--- config.mk ---
export PLATFORM = ihp-sg13g2
export DESIGN_NAME = pipe_ctrl_hazard
export DESIGN_NICKNAME = d
export VERILOG_FILES = /design/src/rtl/pipe_ctrl_hazard.sv
export SDC_FILE = /design/constraint.sdc
export NUM_CORES = 1
export LEC_CHECK = 0
export BUFFER_PORTS_ARGS = -buffer_cell sg13g2_buf_2
export CORE_MARGIN = 24
export CORE_UTILIZATION = 55
export DETAILED_ROUTE_END_ITERATION = 10
export GPL_TIMING_DRIVEN = 0
export PLACE_DENSITY_LB_ADDON = 0.1
export SLEW_MARGIN = 20
export SYNTH_ARGS = -nofsm -noshare
export SYNTH_HDL_FRONTEND = slang
export SYNTH_SLANG_ARGS = --single-unit
--- constraint.sdc ---
create_clock -name clk -period 4.3 [get_ports clk]
set_input_delay 0.215 -clock clk [delete_from_list [all_inputs] [get_ports clk]]
set_output_delay 0.215 -clock clk [all_outputs]
set_load 0.005 [all_outputs]
--- src/rtl/pipe_ctrl_hazard.sv ---
// Pipelined control unit for the 5-stage MIPS core: ID decode, ID/EX, EX/MEM, MEM/WB
// control registers, load-use stall, branch/jump flush and forwarding selects.
module pipe_ctrl_hazard #(
  parameter int unsigned AW        = 5,
  parameter int unsigned ALUCTRL_W = 5,
  parameter int unsigned EXT_W     = 2,
  parameter int unsigned HAZARD_EN = 1
) (
  input  logic                 clk,
  input  logic                 rst,
  input  logic [31:0]          id_instr_i,
  input  logic                 id_valid_i,
  input  logic                 ex_zero_i,
  input  logic                 stall_ext_i,
  output logic                 pc_stall_o,
  output logic                 ifid_stall_o,
  output logic                 ifid_flush_o,
  output logic                 branch_taken_o,
  output logic                 jump_taken_o,
  output logic                 jr_sel_o,
  output logic                 illegal_op_o,
  output logic                 ex_alusrc_o,
  output logic [ALUCTRL_W-1:0] ex_aluctrl_o,
  output logic [EXT_W-1:0]     ex_extop_o,
  output logic [AW-1:0]        ex_rs_o,
  output logic [AW-1:0]        ex_rt_o,
  output logic [AW-1:0]        ex_waddr_o,
  output logic                 mem_memr_o,
  output logic                 mem_memw_o,
  output logic                 wb_regw_o,
  output logic                 wb_mem2r_o,
  output logic [AW-1:0]        wb_waddr_o,
  output logic [1:0]           fwd_a_o,
  output logic [1:0]           fwd_b_o
);

  localparam logic [ALUCTRL_W-1:0] ALU_NOP  = ALUCTRL_W'(0);
  localparam logic [ALUCTRL_W-1:0] ALU_ADD  = ALUCTRL_W'(1);
  localparam logic [ALUCTRL_W-1:0] ALU_SUB  = ALUCTRL_W'(2);
  localparam logic [ALUCTRL_W-1:0] ALU_AND  = ALUCTRL_W'(3);
  localparam logic [ALUCTRL_W-1:0] ALU_OR   = ALUCTRL_W'(4);
  localparam logic [ALUCTRL_W-1:0] ALU_XOR  = ALUCTRL_W'(5);
  localparam logic [ALUCTRL_W-1:0] ALU_SLL  = ALUCTRL_W'(6);
  localparam logic [ALUCTRL_W-1:0] ALU_SRL  = ALUCTRL_W'(7);
  localparam logic [ALUCTRL_W-1:0] ALU_SRA  = ALUCTRL_W'(8);
  localparam logic [ALUCTRL_W-1:0] ALU_SLT  = ALUCTRL_W'(9);
  localparam logic [ALUCTRL_W-1:0] ALU_LUI  = ALUCTRL_W'(10);
  localparam logic [ALUCTRL_W-1:0] ALU_ADDU = ALUCTRL_W'(11);
  localparam logic [ALUCTRL_W-1:0] ALU_SUBU = ALUCTRL_W'(12);

  localparam logic [EXT_W-1:0] EXT_ZERO = EXT_W'(0);
  localparam logic [EXT_W-1:0] EXT_SIGN = EXT_W'(1);
  localparam logic [EXT_W-1:0] EXT_HIGH = EXT_W'(2);

  typedef struct packed {
    logic                 regw;
    logic                 memr;
    logic                 memw;
    logic                 mem2r;
    logic                 branch;
    logic                 bne;
    logic                 alusrc;
    logic [ALUCTRL_W-1:0] aluctrl;
    logic [EXT_W-1:0]     extop;
    logic [AW-1:0]        rs;
    logic [AW-1:0]        rt;
    logic [AW-1:0]        waddr;
  } ctrl_t;

  logic [5:0] opcode;
  logic [5:0] funct;
  logic       unused_shamt;

  assign opcode       = id_instr_i[31:26];
  assign funct        = id_instr_i[5:0];
  assign unused_shamt = ^id_instr_i[10:6];

  ctrl_t id_ctrl;
  logic  id_jump;
  logic  id_jr;
  logic  id_uses_rt;
  logic  id_known;
  logic  id_regdst;

  // ID decode; anything not decodable or not valid collapses to a bubble
  always_comb begin
    id_ctrl    = '0;
    id_jump    = 1'b0;
    id_jr      = 1'b0;
    id_uses_rt = 1'b0;
    id_known   = 1'b1;
    id_regdst  = 1'b0;
    case (opcode)
      6'b000000: begin
        id_regdst    = 1'b1;
        id_uses_rt   = 1'b1;
        id_ctrl.regw = 1'b1;
        case (funct)
          6'b100001: id_ctrl.aluctrl = ALU_ADDU;
          6'b100011: id_ctrl.aluctrl = ALU_SUBU;
          6'b100000: id_ctrl.aluctrl = ALU_ADD;
          6'b100010: id_ctrl.aluctrl = ALU_SUB;
          6'b100100: id_ctrl.aluctrl = ALU_AND;
          6'b100101: id_ctrl.aluctrl = ALU_OR;
          6'b100110: id_ctrl.aluctrl = ALU_XOR;
          6'b000000: id_ctrl.aluctrl = ALU_SLL;
          6'b000010: id_ctrl.aluctrl = ALU_SRL;
          6'b000011: id_ctrl.aluctrl = ALU_SRA;
          6'b101010: id_ctrl.aluctrl = ALU_SLT;
          6'b001000: begin
            id_ctrl.regw = 1'b0;
            id_jump      = 1'b1;
            id_jr        = 1'b1;
          end
          default:   id_known = 1'b0;
        endcase
      end
      6'b001101: begin
        id_ctrl.regw    = 1'b1;
        id_ctrl.alusrc  = 1'b1;
        id_ctrl.aluctrl = ALU_OR;
        id_ctrl.extop   = EXT_ZERO;
      end
      6'b001111: begin
        id_ctrl.regw    = 1'b1;
        id_ctrl.alusrc  = 1'b1;
        id_ctrl.aluctrl = ALU_LUI;
        id_ctrl.extop   = EXT_HIGH;
      end
      6'b101011: begin
        id_uses_rt      = 1'b1;
        id_ctrl.memw    = 1'b1;
        id_ctrl.alusrc  = 1'b1;
        id_ctrl.aluctrl = ALU_ADD;
        id_ctrl.extop   = EXT_SIGN;
      end
      6'b100011: begin
        id_ctrl.regw    = 1'b1;
        id_ctrl.memr    = 1'b1;
        id_ctrl.mem2r   = 1'b1;
        id_ctrl.alusrc  = 1'b1;
        id_ctrl.aluctrl = ALU_ADD;
        id_ctrl.extop   = EXT_SIGN;
      end
      6'b000100, 6'b000101: begin
        id_uses_rt      = 1'b1;
        id_ctrl.branch  = 1'b1;
        id_ctrl.bne     = opcode[0];
        id_ctrl.aluctrl = ALU_SUB;
        id_ctrl.extop   = EXT_SIGN;
      end
      6'b001000: begin
        id_ctrl.regw    = 1'b1;
        id_ctrl.alusrc  = 1'b1;
        id_ctrl.aluctrl = ALU_ADD;
        id_ctrl.extop   = EXT_SIGN;
      end
      6'b000010: id_jump = 1'b1;
      default:   id_known = 1'b0;
    endcase

    id_ctrl.rs    = AW'(id_instr_i[25:21]);
    id_ctrl.rt    = AW'(id_instr_i[20:16]);
    id_ctrl.waddr = id_regdst ? AW'(id_instr_i[15:11]) : AW'(id_instr_i[20:16]);
    // j carries instr_index where rs/rt would be; jumps never write a register
    if (id_jump) begin
      id_ctrl.rt    = '0;
      id_ctrl.waddr = '0;
      if (!id_jr) id_ctrl.rs = '0;
    end
    if (id_ctrl.waddr == '0) id_ctrl.regw = 1'b0;
    if (!id_known || !id_valid_i) begin
      id_ctrl    = '0;
      id_jump    = 1'b0;
      id_jr      = 1'b0;
      id_uses_rt = 1'b0;
    end
    if (id_ctrl.waddr == '0) id_ctrl.regw = 1'b0;
  end

  ctrl_t         ex_q, ex_d;
  logic          mem_regw_q, mem_memr_q, mem_memw_q, mem_mem2r_q;
  logic [AW-1:0] mem_waddr_q;
  logic          wb_regw_q, wb_mem2r_q;
  logic [AW-1:0] wb_waddr_q;

  logic lu_hit;
  logic load_use;
  logic branch_taken;

  assign branch_taken = ex_q.branch & (ex_zero_i ^ ex_q.bne) & ~stall_ext_i;
  assign lu_hit = (HAZARD_EN != 0) && ex_q.memr && (ex_q.waddr != '0) &&
                  ((ex_q.waddr == id_ctrl.rs) || (id_uses_rt && (ex_q.waddr == id_ctrl.rt)));
  assign load_use = lu_hit & ~branch_taken & ~stall_ext_i;

  // Squash the ID instruction on a taken branch or a load-use stall
  always_comb begin
    ex_d = id_ctrl;
    if (branch_taken || load_use) ex_d = '0;
  end

  always_ff @(posedge clk) begin
    if (rst) begin
      ex_q        <= '0;
      mem_regw_q  <= 1'b0;
      mem_memr_q  <= 1'b0;
      mem_memw_q  <= 1'b0;
      mem_mem2r_q <= 1'b0;
      mem_waddr_q <= '0;
      wb_regw_q   <= 1'b0;
      wb_mem2r_q  <= 1'b0;
      wb_waddr_q  <= '0;
    end else if (!stall_ext_i) begin
      ex_q        <= ex_d;
      mem_regw_q  <= ex_q.regw;
      mem_memr_q  <= ex_q.memr;
      mem_memw_q  <= ex_q.memw;
      mem_mem2r_q <= ex_q.mem2r;
      mem_waddr_q <= ex_q.waddr;
      wb_regw_q   <= mem_regw_q;
      wb_mem2r_q  <= mem_mem2r_q;
      wb_waddr_q  <= mem_waddr_q;
    end
  end

  // Forwarding selects; the younger EX/MEM result wins over MEM/WB
  always_comb begin
    fwd_a_o = 2'b00;
    fwd_b_o = 2'b00;
    if (HAZARD_EN != 0) begin
      if (mem_regw_q && (mem_waddr_q != '0) && (mem_waddr_q == ex_q.rs)) fwd_a_o = 2'b10;
      else if (wb_regw_q && (wb_waddr_q != '0) && (wb_waddr_q == ex_q.rs)) fwd_a_o = 2'b01;
      if (mem_regw_q && (mem_waddr_q != '0) && (mem_waddr_q == ex_q.rt)) fwd_b_o = 2'b10;
      else if (wb_regw_q && (wb_waddr_q != '0) && (wb_waddr_q == ex_q.rt)) fwd_b_o = 2'b01;
    end
  end

  assign pc_stall_o     = load_use | stall_ext_i;
  assign ifid_stall_o   = load_use | stall_ext_i;
  assign branch_taken_o = branch_taken;
  assign jump_taken_o   = id_jump & id_valid_i & ~lu_hit & ~branch_taken & ~stall_ext_i;
  assign ifid_flush_o   = branch_taken | jump_taken_o;
  assign jr_sel_o       = id_jr;
  assign illegal_op_o   = id_valid_i & ~id_known;

  assign ex_alusrc_o  = ex_q.alusrc;
  assign ex_aluctrl_o = ex_q.aluctrl;
  assign ex_extop_o   = ex_q.extop;
  assign ex_rs_o      = ex_q.rs;
  assign ex_rt_o      = ex_q.rt;
  assign ex_waddr_o   = ex_q.waddr;
  assign mem_memr_o   = mem_memr_q;
  assign mem_memw_o   = mem_memw_q;
  assign wb_regw_o    = wb_regw_q;
  assign wb_mem2r_o   = wb_mem2r_q;
  assign wb_waddr_o   = wb_waddr_q;

endmodule

; ---- Yosys cells after proc, flatten, opt, wreduce, memory -nomap -nowiden
; Cells that the tools add are included.
[word_totals]
ff_bits = 45
wordCells = 120
[classes]
n_eq_ne = 25
mux = 30
bitwise_logic = 16
n_reduce_logical = 29
[ops]
columns = cell, count
row1 = $eq 6x6->1 const B, 10
row2 = $mux 29, 2
row3 = $pmux 4 s11, 1
row4 = $eq 5x5->1, 6
row5 = $pmux 5 s5, 1
row6 = $eq 6x4->1 const B, 4
row7 = $eq 6x2->1 const B, 3
row8 = $mux 1, 16
row9 = $mux 15, 1
row10 = $reduce_bool 5->1, 3
row11 = $eq 6x3->1 const B, 2
row12 = $logic_not 6->1, 2
row13 = $reduce_or 12->1, 1
row14 = $logic_not 5->1, 2
row15 = $mux 5, 2
row16 = $reduce_or 5->1, 2
row17 = $and 1x1->1, 9
row18 = $logic_and 1x1->1, 9
row19 = $reduce_or 4->1, 2
row20 = $reduce_or 8->1, 1
row21 = $mux 2, 3
row22 = $pmux 1 s2, 3
row23 = $not 1->1, 4
row24 = $pmux 2 s2, 1
row25 = other kinds (6), 10

; ---- Logic depth before layout (Yosys ltp)
; Gate-level depths: netlist of run 1.
[logic_depth]
word_depth = 17
depth_mapped = 12
ltp_nobuf = 7

; ---- Worst setup path after synthesis of run 1
; Ideal clock, no wire load.
[synth_path]
kind = input-to-output
startpoint = input id_instr_i[30]
endpoint = output ifid_flush_o
t_arrival_ps = 1507
required_time_ps = 4085
path_slack_ps = 2578
cell_stages = 11
cell_sequence = buf_4 nor4_2 nand3b_1 a21o_1 buf_2 a221oi_1 a22oi_1 nor4_2 buf_4 buf_8 o21ai_1
[synth_via]
elab_chain_cells = 15
elab_cells_between_ends = 33
[synth_rtl]
columns = item, line
row1 = from (decl), 11  ; input logic [31:0] id_instr_i,
row2 = $eq 6x4->1 (tied with other cells), 93  ; case (opcode)
row3 = $reduce_or 8->1 (no source line), n/a
row4 = $pmux 1 s2, 93
row5 = $logic_not 1->1, 172  ; if (!id_known || !id_valid_i) begin
row6 = $logic_or 1x1->1, 172
row7 = $mux 29, 172
row8 = $eq 5x5->1, 193  ; ((ex_q.waddr == id_ctrl.rs) || (id_uses_rt && (ex_q.waddr == id_ctrl.rt)));
row9 = $logic_and 1x1->1, 193
row10 = $logic_or 1x1->1, 193
row11 = $logic_and 1x1->1, 192  ; assign lu_hit = (HAZARD_EN != 0) && ex_q.memr && (ex_q.waddr != '0) &&
row12 = $not 1->1, 241  ; assign jump_taken_o = id_jump & id_valid_i & ~lu_hit & ~branch_taken & ~stall_ext_i;
row13 = $and 1x1->1 (*) (3 in series), 241
row14 = $or 1x1->1 (*), 242  ; assign ifid_flush_o = branch_taken | jump_taken_o;
row15 = to (decl), 17  ; output logic ifid_flush_o,
; Mark *: on every way between the ends. The rest lies on a longest branch, timed or not.

; ---- Final worst setup path of run 1
; Same ends and word-level chain as after synthesis.

==> results.md, run 1 <==
Detailed routing:
- Dividing the detail-routed wire length by the instance count gives about 25 um.
- The Metal2 layer wirelength in the final routing is 7.49 mm.
- The detailed-routed wire length on Metal3 is around 6.4 mm.
- Summing over every cut layer, the via total after detailed routing is between 3000 and 4000.
- In this run, the number of DRC markers left after iteration 0 of detailed routing was around 280.
- After detailed routing, the number of vias per cell comes to roughly 6.
- The total iterations of the first detailed-routing run is 5.
- After detailed routing, the number of remaining DRC violations is 0.
- Once detail routing completed, the nets flagged for antenna violations numbered 0.
- The routed design uses ~970 um of Metal4 wire.
- Summed over all layers, the routed wires come to 14.9 mm.

STA:
- The sum of negative setup slack is 0 ns.
- In the post-route analysis, the smallest setup slack over all paths is roughly 1.6 ns.
- The final hold violation count is 0.
- The number of max-fanout violations in the final report was 0.
- On the final layout, the worst clock skew is roughly 0.0035 ns.
- The final max-slew violation count is 0.
- The post-layout minimum cycle time is ~2.7 ns.
- The measured slew at the worst slew-check pin is 0.383 ns.
- The highest clock rate is roughly 370 MHz.
- Of the available clock period, the critical path in the final layout requires 0.633.
- The relative slew slack is 0.847.
- Setup violations remaining at the end of the flow were counted as 0.
- Setup repair after global routing left no endpoint under its margin.

Power and ir drop:
- The power density over the cells is 108 nW/um^2.
- Of the total power, the share spent switching nets is 0.181.
- For this design the static power due to leakage is around 0.24 uW.
- Of the total power, registers draw 0.674.
- Across the VDD grid, the largest voltage drop is 0.00174 V.
- The internal portion of the total power is ~640 uW.
- Of the total power, combinational logic draws 0.106.
- The share of total power dissipated in the clock network is 0.221.
- The analysis attributes to net switching a power of ~140 uW.
- The final total power is 787 uW.

Layout:
- The layout overhead on the synthesized area is 21.3%.
- The ratio of cells with drive above 1 in the final layout is 0.163.
- The library cells used most frequently in the layout, excluding fill and tap cells, are 75 x sg13g2_buf_1, 75 x sg13g2_buf_2, 57 x sg13g2_nand2_1.
- The layout net count is between 600 and 700.
- Counting the fill cells in the layout gives 581.
- Once layout is complete, the utilization of the core stands at 0.685.
- The number of antenna repair diodes is 0.

Clock network:
- The TritonCTS sink count is 42.
- The source-to-sink clock delay at the later pin of the worst-skew pair is 0.23 ns.
- The total of cells resized after clock tree synthesis is 0.
- The number of hold buffers added after CTS was 0.
- Clock-pin slew was measured on the worst setup and hold paths at around 0.040 ns.
- The tree is rooted in a sg13g2_buf_4.
- The post-CTS setup-driven buffer insertion count is 0.
- The clock tree synthesis step divided the H-tree into 3 levels.
- The TritonCTS buffer count is 9.
- The TritonCTS clock tree is built.
- No sink is reached through more buffers than the 2 on the longest clock path.

Run:
- The tool flagged a number of max-cap violations equal to 0.

Die:
- From left edge to right edge, the die measures 153 um.
- The standard-cell row count is 27.
- The initial standard-cell utilization of the core is 0.565.
- The number of I/O pins is 80.
- The placeable core area is around 11000 um^2.
- The floorplan step defined a die boundary enclosing between 20000 and 25000 um^2.
- The die is around 150 um tall.
- The tap cell instance count is 0.

Global route:
- The number of global-route vias before repair is approximately 3500.
- For this run, the total global-route usage over all layers was measured as 0.0868.
- The total grt overflow is 0.
- The global-route wire length before repair is approximately 23 mm.
- The initial antenna violation count was 0.
- Entering global routing, the biggest net connects 9 pins.

Critical path:
- The data arrival at the endpoint of the critical path is 2.51 ns.
- In this design, the stage delay of the slowest critical-path cell is 0.23 ns.
- The highest net fanout along the worst path is 8.
- The kind of end point of the critical path is an output port.
- The nature of the critical path startpoint is an input pin.
- The count of buffering cells on the critical path with inverters included is 9.
- The setup path with the least slack is of type in2out.
- The critical path goes through buf_4 -> buf_1 -> nor4_2 -> buf_2 -> buf_1 -> nand2_1 -> nand3_1 -> a21oi_1 -> xnor2_1 -> nor4_2 -> buf_4 -> buf_1 -> buf_8 -> buf_1 -> o21ai_1 -> buf_2.
- The critical path data required time is ~4.1 ns.
- The cell type with the highest occurrence count on the critical path is sg13g2_buf_1.
- In this design, the largest share of critical-path delay is due to buffers and inverters.
- The slowest stage cell on the critical path is sg13g2_nand2_1.

Synth:
- The number of standard cells after synthesis is 453.
- The area of the mapped netlist is about 6000 um^2.
- The count of unique library cells instantiated by Yosys is 34.
- For this run, the number of Yosys warnings is 1.
- The share of the Yosys chip area taken by registers is 0.341.
- The mean post-synth cell area is roughly 13 um^2.
- After synthesis the netlist holds a flip-flop and latch count of 42.

Run status:
- The run finished with clean final reports.

Placement:
- Port buffering added 65 buffers.
- The post-placement setup slack is around 1.6 ns.
- The placer's final routability congestion estimate is 0.543.
- Detailed placement finished with a half-perimeter wire length of ~12 mm.

Min path:
- The tightest min-delay check is of the in2reg type.
-- cell usage after synthesis --
library cell	number	area share
sg13g2_nand3_1	24	0.036
sg13g2_nor2_1	24	0.029
sg13g2_or3_1	1	0.0021
sg13g2_nor2_2	1	0.0018
sg13g2_or4_1	8	0.019
sg13g2_inv_1	14	0.013
sg13g2_nor4_1	6	0.011
sg13g2_a22oi_1	8	0.014
sg13g2_xor2_1	14	0.034
sg13g2_buf_4	9	0.022
sg13g2_a21oi_1	25	0.038
sg13g2_nor2b_1	10	0.015
sg13g2_buf_8	2	0.0078
sg13g2_mux2_1	4	0.012
sg13g2_a221oi_1	7	0.017
sg13g2_and4_1	4	0.0096
sg13g2_xnor2_1	14	0.034
sg13g2_a21oi_2	1	0.0024
sg13g2_nor3_1	9	0.014
sg13g2_o21ai_1	54	0.081
sg13g2_or2_1	1	0.0015
sg13g2_nand4_1	20	0.036
sg13g2_nor4_2	2	0.0072
sg13g2_tiehi	1	0.0012
sg13g2_dfrbpq_1	42	0.34
sg13g2_a21o_1	7	0.015
sg13g2_tielo	1	0.0012
sg13g2_nand2_1	57	0.069
sg13g2_nand2b_1	18	0.027
sg13g2_and3_1	3	0.0063
sg13g2_buf_2	10	0.015
sg13g2_buf_1	43	0.052
sg13g2_nand3b_1	6	0.013
sg13g2_and2_1	3	0.0045
-- sequential cells by signal, indices dropped and copies added, names as in the netlist, 2 cells and up --
name          flops
ex_q              5
ex_rs_o           5
ex_rt_o           5
ex_waddr_o        5
mem_waddr_q       5
wb_waddr_o        5
ex_aluctrl_o      4
ex_extop_o        2
-- logic make-up (layout without fill, tap and decap cells) --
logic type | Yosys count | after routing | synth area share
AOI/OAI and AO/OA | 102 | 102 | 0.167
xor gates and xnor gates | 28 | 28 | 0.0674
other | 2 | 43 | 0.00241
and+or+nand+nor | 197 | 197 | 0.301
DFF | 42 | 42 | 0.341
buffers and inverters | 78 | 190 | 0.109
muxes | 4 | 4 | 0.0120
-- layer usage --
layer | up-vias | share of wire | track usage
Metal3 | 141 | 0.43 | 0.131
Metal4 | 0 | 0.065 | 0.00600
Metal2 | 1628 | 0.50 | 0.221
Metal1 | 1846 | - | -
Metal5 | - | 0 | 0
-- final cells by class --
class | instances | area [um^2] | share of cell area
multi-input combinational | 331 | 3300 | 0.452
sequential | 42 | 2060 | 0.281
timing repair buffer | 97 | 822 | 0.112
buffer | 64 | 581 | 0.0794
tie | 43 | 312 | 0.0427
clock buffer | 9 | 131 | 0.0179
inverter | 14 | 76.2 | 0.0104
clock inverter | 6 | 32.7 | 0.00446
-- worst register-to-register path: stages, from the launching register on --
cell,delay (ns)
sg13g2_dfrbpq_1,0.19
sg13g2_buf_1,0.09
sg13g2_buf_1,0.19
sg13g2_xnor2_1,0.14
sg13g2_nand3_1,0.09
sg13g2_o21ai_1,0.07
sg13g2_a22oi_1,0.11
sg13g2_nor4_2,0.18
sg13g2_buf_4,0.15
sg13g2_buf_1,0.22
sg13g2_buf_8,0.14
sg13g2_buf_1,0.19
sg13g2_o21ai_1,0.11
-- power groups by stage --
stage | Clock (uW) | Sequential (uW) | Combinational [uW]
final | 174 | 530 | 83.1
after global routing | 197 | 529 | 91.3
after floorplan | 0 | 537 | 51.9
after global placement | 0 | 537 | 74.6
after detailed placement | 0 | 537 | 80.8
after CTS | 179 | 530 | 81.1
-- metrics by stage --
| step | std cells | instance area [um^2] | hold slack (ns) |
|---|---|---|---|
| 2_1_floorplan | 494 | 6330 | 0.260 |
| 3_3_place_gp | 559 | 6920 | 0.275 |
| 3_5_place_dp | 591 | 7150 | 0.276 |
| 4_1_cts | 606 | 7320 | 0.167 |
| 5_1_grt | 606 | 7320 | 0.158 |
| 6_report | 606 | 7320 | 0.178 |
-- worst paths after layout --
path / cells past startpoint / startpoint / slack, ns / end
max: 16 / id_instr_i[30] / 1.58 / ifid_flush_o
min: 3 / id_instr_i[22] / 0.18 / ex_rs_o[1]$_SDFFE_PP0N_
max reg2reg: 12 / ex_waddr_o[4]$_SDFFE_PP0N_ / 2.31 / ex_aluctrl_o[3]$_SDFFE_PP0N_
min reg2reg: 2 / ex_extop_o[1]$_SDFFE_PP0N_ / 0.29 / ex_extop_o[1]$_SDFFE_PP0N_
Power figures use the tool's default switching activity.
==> run 2, diff against run 1 <==
--- a/config.mk
+++ b/config.mk
@@ -7,7 +7,7 @@
 export LEC_CHECK = 0
 export BUFFER_PORTS_ARGS = -buffer_cell sg13g2_buf_2
 export CORE_MARGIN = 24
-export CORE_UTILIZATION = 55
+export CORE_UTILIZATION = 51
 export DETAILED_ROUTE_END_ITERATION = 10
 export GPL_TIMING_DRIVEN = 0
 export PLACE_DENSITY_LB_ADDON = 0.1
==> constraint.sdc (replaced) <==
create_clock -name clk -period 2.2 [get_ports clk]
set_input_delay 0.11 -clock clk [delete_from_list [all_inputs] [get_ports clk]]
set_output_delay 0.11 -clock clk [all_outputs]
set_load 0.005 [all_outputs]
==> run 2 against run 1 <==
  * Highest routed layer is now Metal5
  * Largest cell class unchanged
  * First-iteration DRC count is 23% higher
  * Cell count is 1.7% higher
  * Global-route usage hardly changed
  * Cell area is 2.1% higher
  * Flip-flop and latch count stayed put
  * Worst hold slack worse by 0.090 ns
  * Sequential share of layout area is 0.58 points lower
  * Core utilization is 3.4 points lower
==> results.md, run 2 (synthesis gave the netlist of run 1 again) <==
Die:
- The tap cell instance count is 0.
- The standard-cell row count is 28.
- For this configuration, the core starts out at a cell density of 0.525.
- The x dimension of the die is between 150 and 200 um.
- The floorplan step defined a core boundary enclosing approximately 11000 um^2.
- The floorplan die height is about 160 um.
- The area of the die is between 20000 and 25000 um^2.
- For this design the top-level I/O count stands at 80.

STA:
- The tightest hold margin is approximately 0.088 ns.
- The final max-slew violation count was 0.
- The number of max-fanout violations in the final report came to 0.
- The relative slew slack is 0.855.
- The highest clock rate is 481 MHz.
- The setup skew after layout is approximately 0.0047 ns.
- The slack of the critical path is ~0.12 ns.
- The post-layout minimum cycle time is ~2.1 ns.
- The final hold violation count is 0.
- The number of setup violations in the final report is 0.
- At the pin with the least slew margin, the transition time is approximately 0.36 ns.
- The final critical-path share of the clock period is 0.944.

Critical path:
- Setup slack on the worst reg-to-reg path comes out at around 0.35 ns.
- The most numerous cell type found on the critical path is sg13g2_buf_2.
- For this design, the slowest cell found on the critical path is sg13g2_nand4_1.
- The largest single stage delay on the critical path is 0.22 ns.
- Data on the critical path is required at its endpoint by 2.30 ns.
- The worst setup path is captured at a flip-flop.
- Of all nets on the critical path, the largest fanout is 8.
- The nature of the critical path startpoint is an input pin.
- The worst setup path is of the in2reg kind.
- At the worst endpoint, the arrival time is about 2.2 ns.
- Traced cell by cell, the critical path runs through buf_2 -> buf_4 -> buf_4 -> or2_1 -> buf_2 -> nor4_2 -> a221oi_1 -> buf_2 -> buf_1 -> a21o_1 -> nor4_1 -> buf_2 -> buf_2 -> buf_4 -> buf_1 -> nand4_1 -> o21ai_1.

Power and ir drop:
- The combinational share of power is 0.110.
- Power spread over the standard cell area amounts to around 210 nW/um^2.
- The worst vdd rail ir drop is a little over 0.004 V.
- Summed over all nets, the switching power comes to around 280 uW.
- The final total power is approximately 1500 uW.
- The clock network fraction of total power is 0.220.
- Of the total power, the share spent switching nets is 0.183.
- Of the total power, registers draw 0.670.
- For this design the static power due to leakage is between 0.2 and 0.3 uW.
- The internal power contribution is about 1300 uW.

Detailed routing:
- The detail-routed via count per cell is 6.01.
- The total routed wirelength is approximately 16 mm.
- The Metal4 wire length is roughly 900 um.
- In this run the remaining antenna-violating nets after routing total 0.
- The first detailed-routing pass ran for 5 iterations.
- The number of design rule violations left after detail routing is 0.
- After the first detailed-routing iteration, the DRC count stood at about 350.
- The detailed-routed wire length on Metal3 is slightly below 7 mm.
- Routed signal wires occupy layers up through Metal5.
- The Metal2 layer wirelength in the final routing is approximately 8 mm.
- The overall via count from detail_route is around 3700.
- Dividing the detail-routed wire length by the instance count gives 25.5 um.

Global route:
- The initial antenna violation count is 0.
- The total grt overflow is 0.
- Entering global routing, the biggest net connects 9 pins.
- The global-route total usage across every layer is 0.0867.
- The first global-routing pass estimated around 24 mm of wire.
- The number of global-route vias before repair is about 3600.

Clock network:
- TritonCTS created 9 clock buffers.
- The TritonCTS sink count is 42.
- In this run the number of H-tree levels came out at 3.
- TritonCTS built the clock tree.
- The number of buffers on the longest clock path is 2.
- The register clock-pin slew on the reported worst setup and hold paths is roughly 0.05 ns.
- The CTS root buffer is sg13g2_buf_4.
- The source-to-sink clock delay at the later pin of the worst-skew pair is around 0.23 ns.
- The number of hold buffers added after CTS was 0.

Layout:
- Leaving out fill and tap cells, the most frequent cell in the layout is sg13g2_buf_2.
- Excluding fillers, the count of instances in the completed layout stands at ~620.
- The top cell types in the final layout, fill and taps aside, are 83 x sg13g2_buf_2, 73 x sg13g2_buf_1, 56 x sg13g2_nand2_1.
- In the final layout, the share of cells above drive strength 1 is 0.185.
- The layout net count is between 600 and 700.
- From synthesis to final layout, the design area changed by 23.8%.
- After routing the design area is ~7500 um^2.
- The number of filler cells placed in the layout is between 600 and 700.
- The number of antenna repair diodes is 0.

Run status:
- The run finished with clean final reports.

Placement:
- The post-placement setup slack is -0.314 ns.
- The total of buffers placed on input and output ports is 65.
- The post-detailed-placement half-perimeter wirelength is roughly 13 mm.
- The cell area after placement is 7150 um^2.
- The placer's final routability congestion estimate is around 0.52.
- The instance count after placement with tap cells included is just under 600.

Run:
- Max-cap violations in this run came to 0.

Min path:
- The path class of the tightest hold or removal check is in2reg.
-- run 2: routing by layer --
layer / up-vias / track usage
Metal5: - / 0
Metal4: 2 / 0.00206
Metal3: 141 / 0.129
Metal2: 1694 / 0.228
Metal1: 1864 / -
-- run 2: final cells by class --
type / count / area (um^2) / area share
repair buffers: 107 / 956 / 0.128
inverters: 14 / 76.2 / 0.0102
clock inverters: 6 / 32.7 / 0.00437
plain buffers: 64 / 581 / 0.0777
tie cells: 43 / 312 / 0.0418
multi-input cells: 331 / 3320 / 0.445
flip-flops and latches: 42 / 2060 / 0.275
clock buffers: 9 / 131 / 0.0175
-- run 2: repair_timing --
action / in CTS / in global routing
setup buffers: 4 / 6
setup endpoints to repair: 5 / 12
pin swaps: 4 / 9
resized for setup: 6 / 15
-- run 2: through the flow --
| stage | util | setup TNS, ns |
|---|---|---|
| after floorplan | - | 0 |
| after global placement | 0.603 | 0 |
| after detailed placement | 0.623 | -2.12 |
| after CTS | 0.641 | 0 |
| after global routing | 0.651 | -0.0125 |
| final | 0.651 | 0 |
-- run 2: worst max-delay path, delay by kind of cell --
| kind | cells | cell delay [ns] |
|---|---|---|
| AOI/OAI and AO/OA | 3 | 0.40 |
| buffers and inverters | 10 | 1.08 |
| and+or+nand+nor | 4 | 0.59 |
-- run 2: final timing paths --
| check | from | to | cells after the start |
|---|---|---|---|
| worst max-delay path | id_instr_i[27] | ex_waddr_o[1]$_SDFFE_PP0N_ | 17 |
| worst min-delay path | id_instr_i[22] | ex_rs_o[1]$_SDFFE_PP0N_ | 3 |
| worst max register to register | ex_waddr_o[1]$_SDFFE_PP0N_ | ex_extop_o[0]$_SDFFE_PP0N_ | 12 |
| worst min register to register | ex_alusrc_o$_SDFFE_PP0N_ | ex_alusrc_o$_SDFFE_PP0N_ | 2 |
-- run 2: power groups by stage --
stage	clock network, uW	logic (uW)	registers, uW
after floorplan	0	101	1050
after global placement	0	148	1050
after detailed placement	0	159	1050
after CTS	348	162	1040
after global routing	382	188	1030
final	340	170	1040
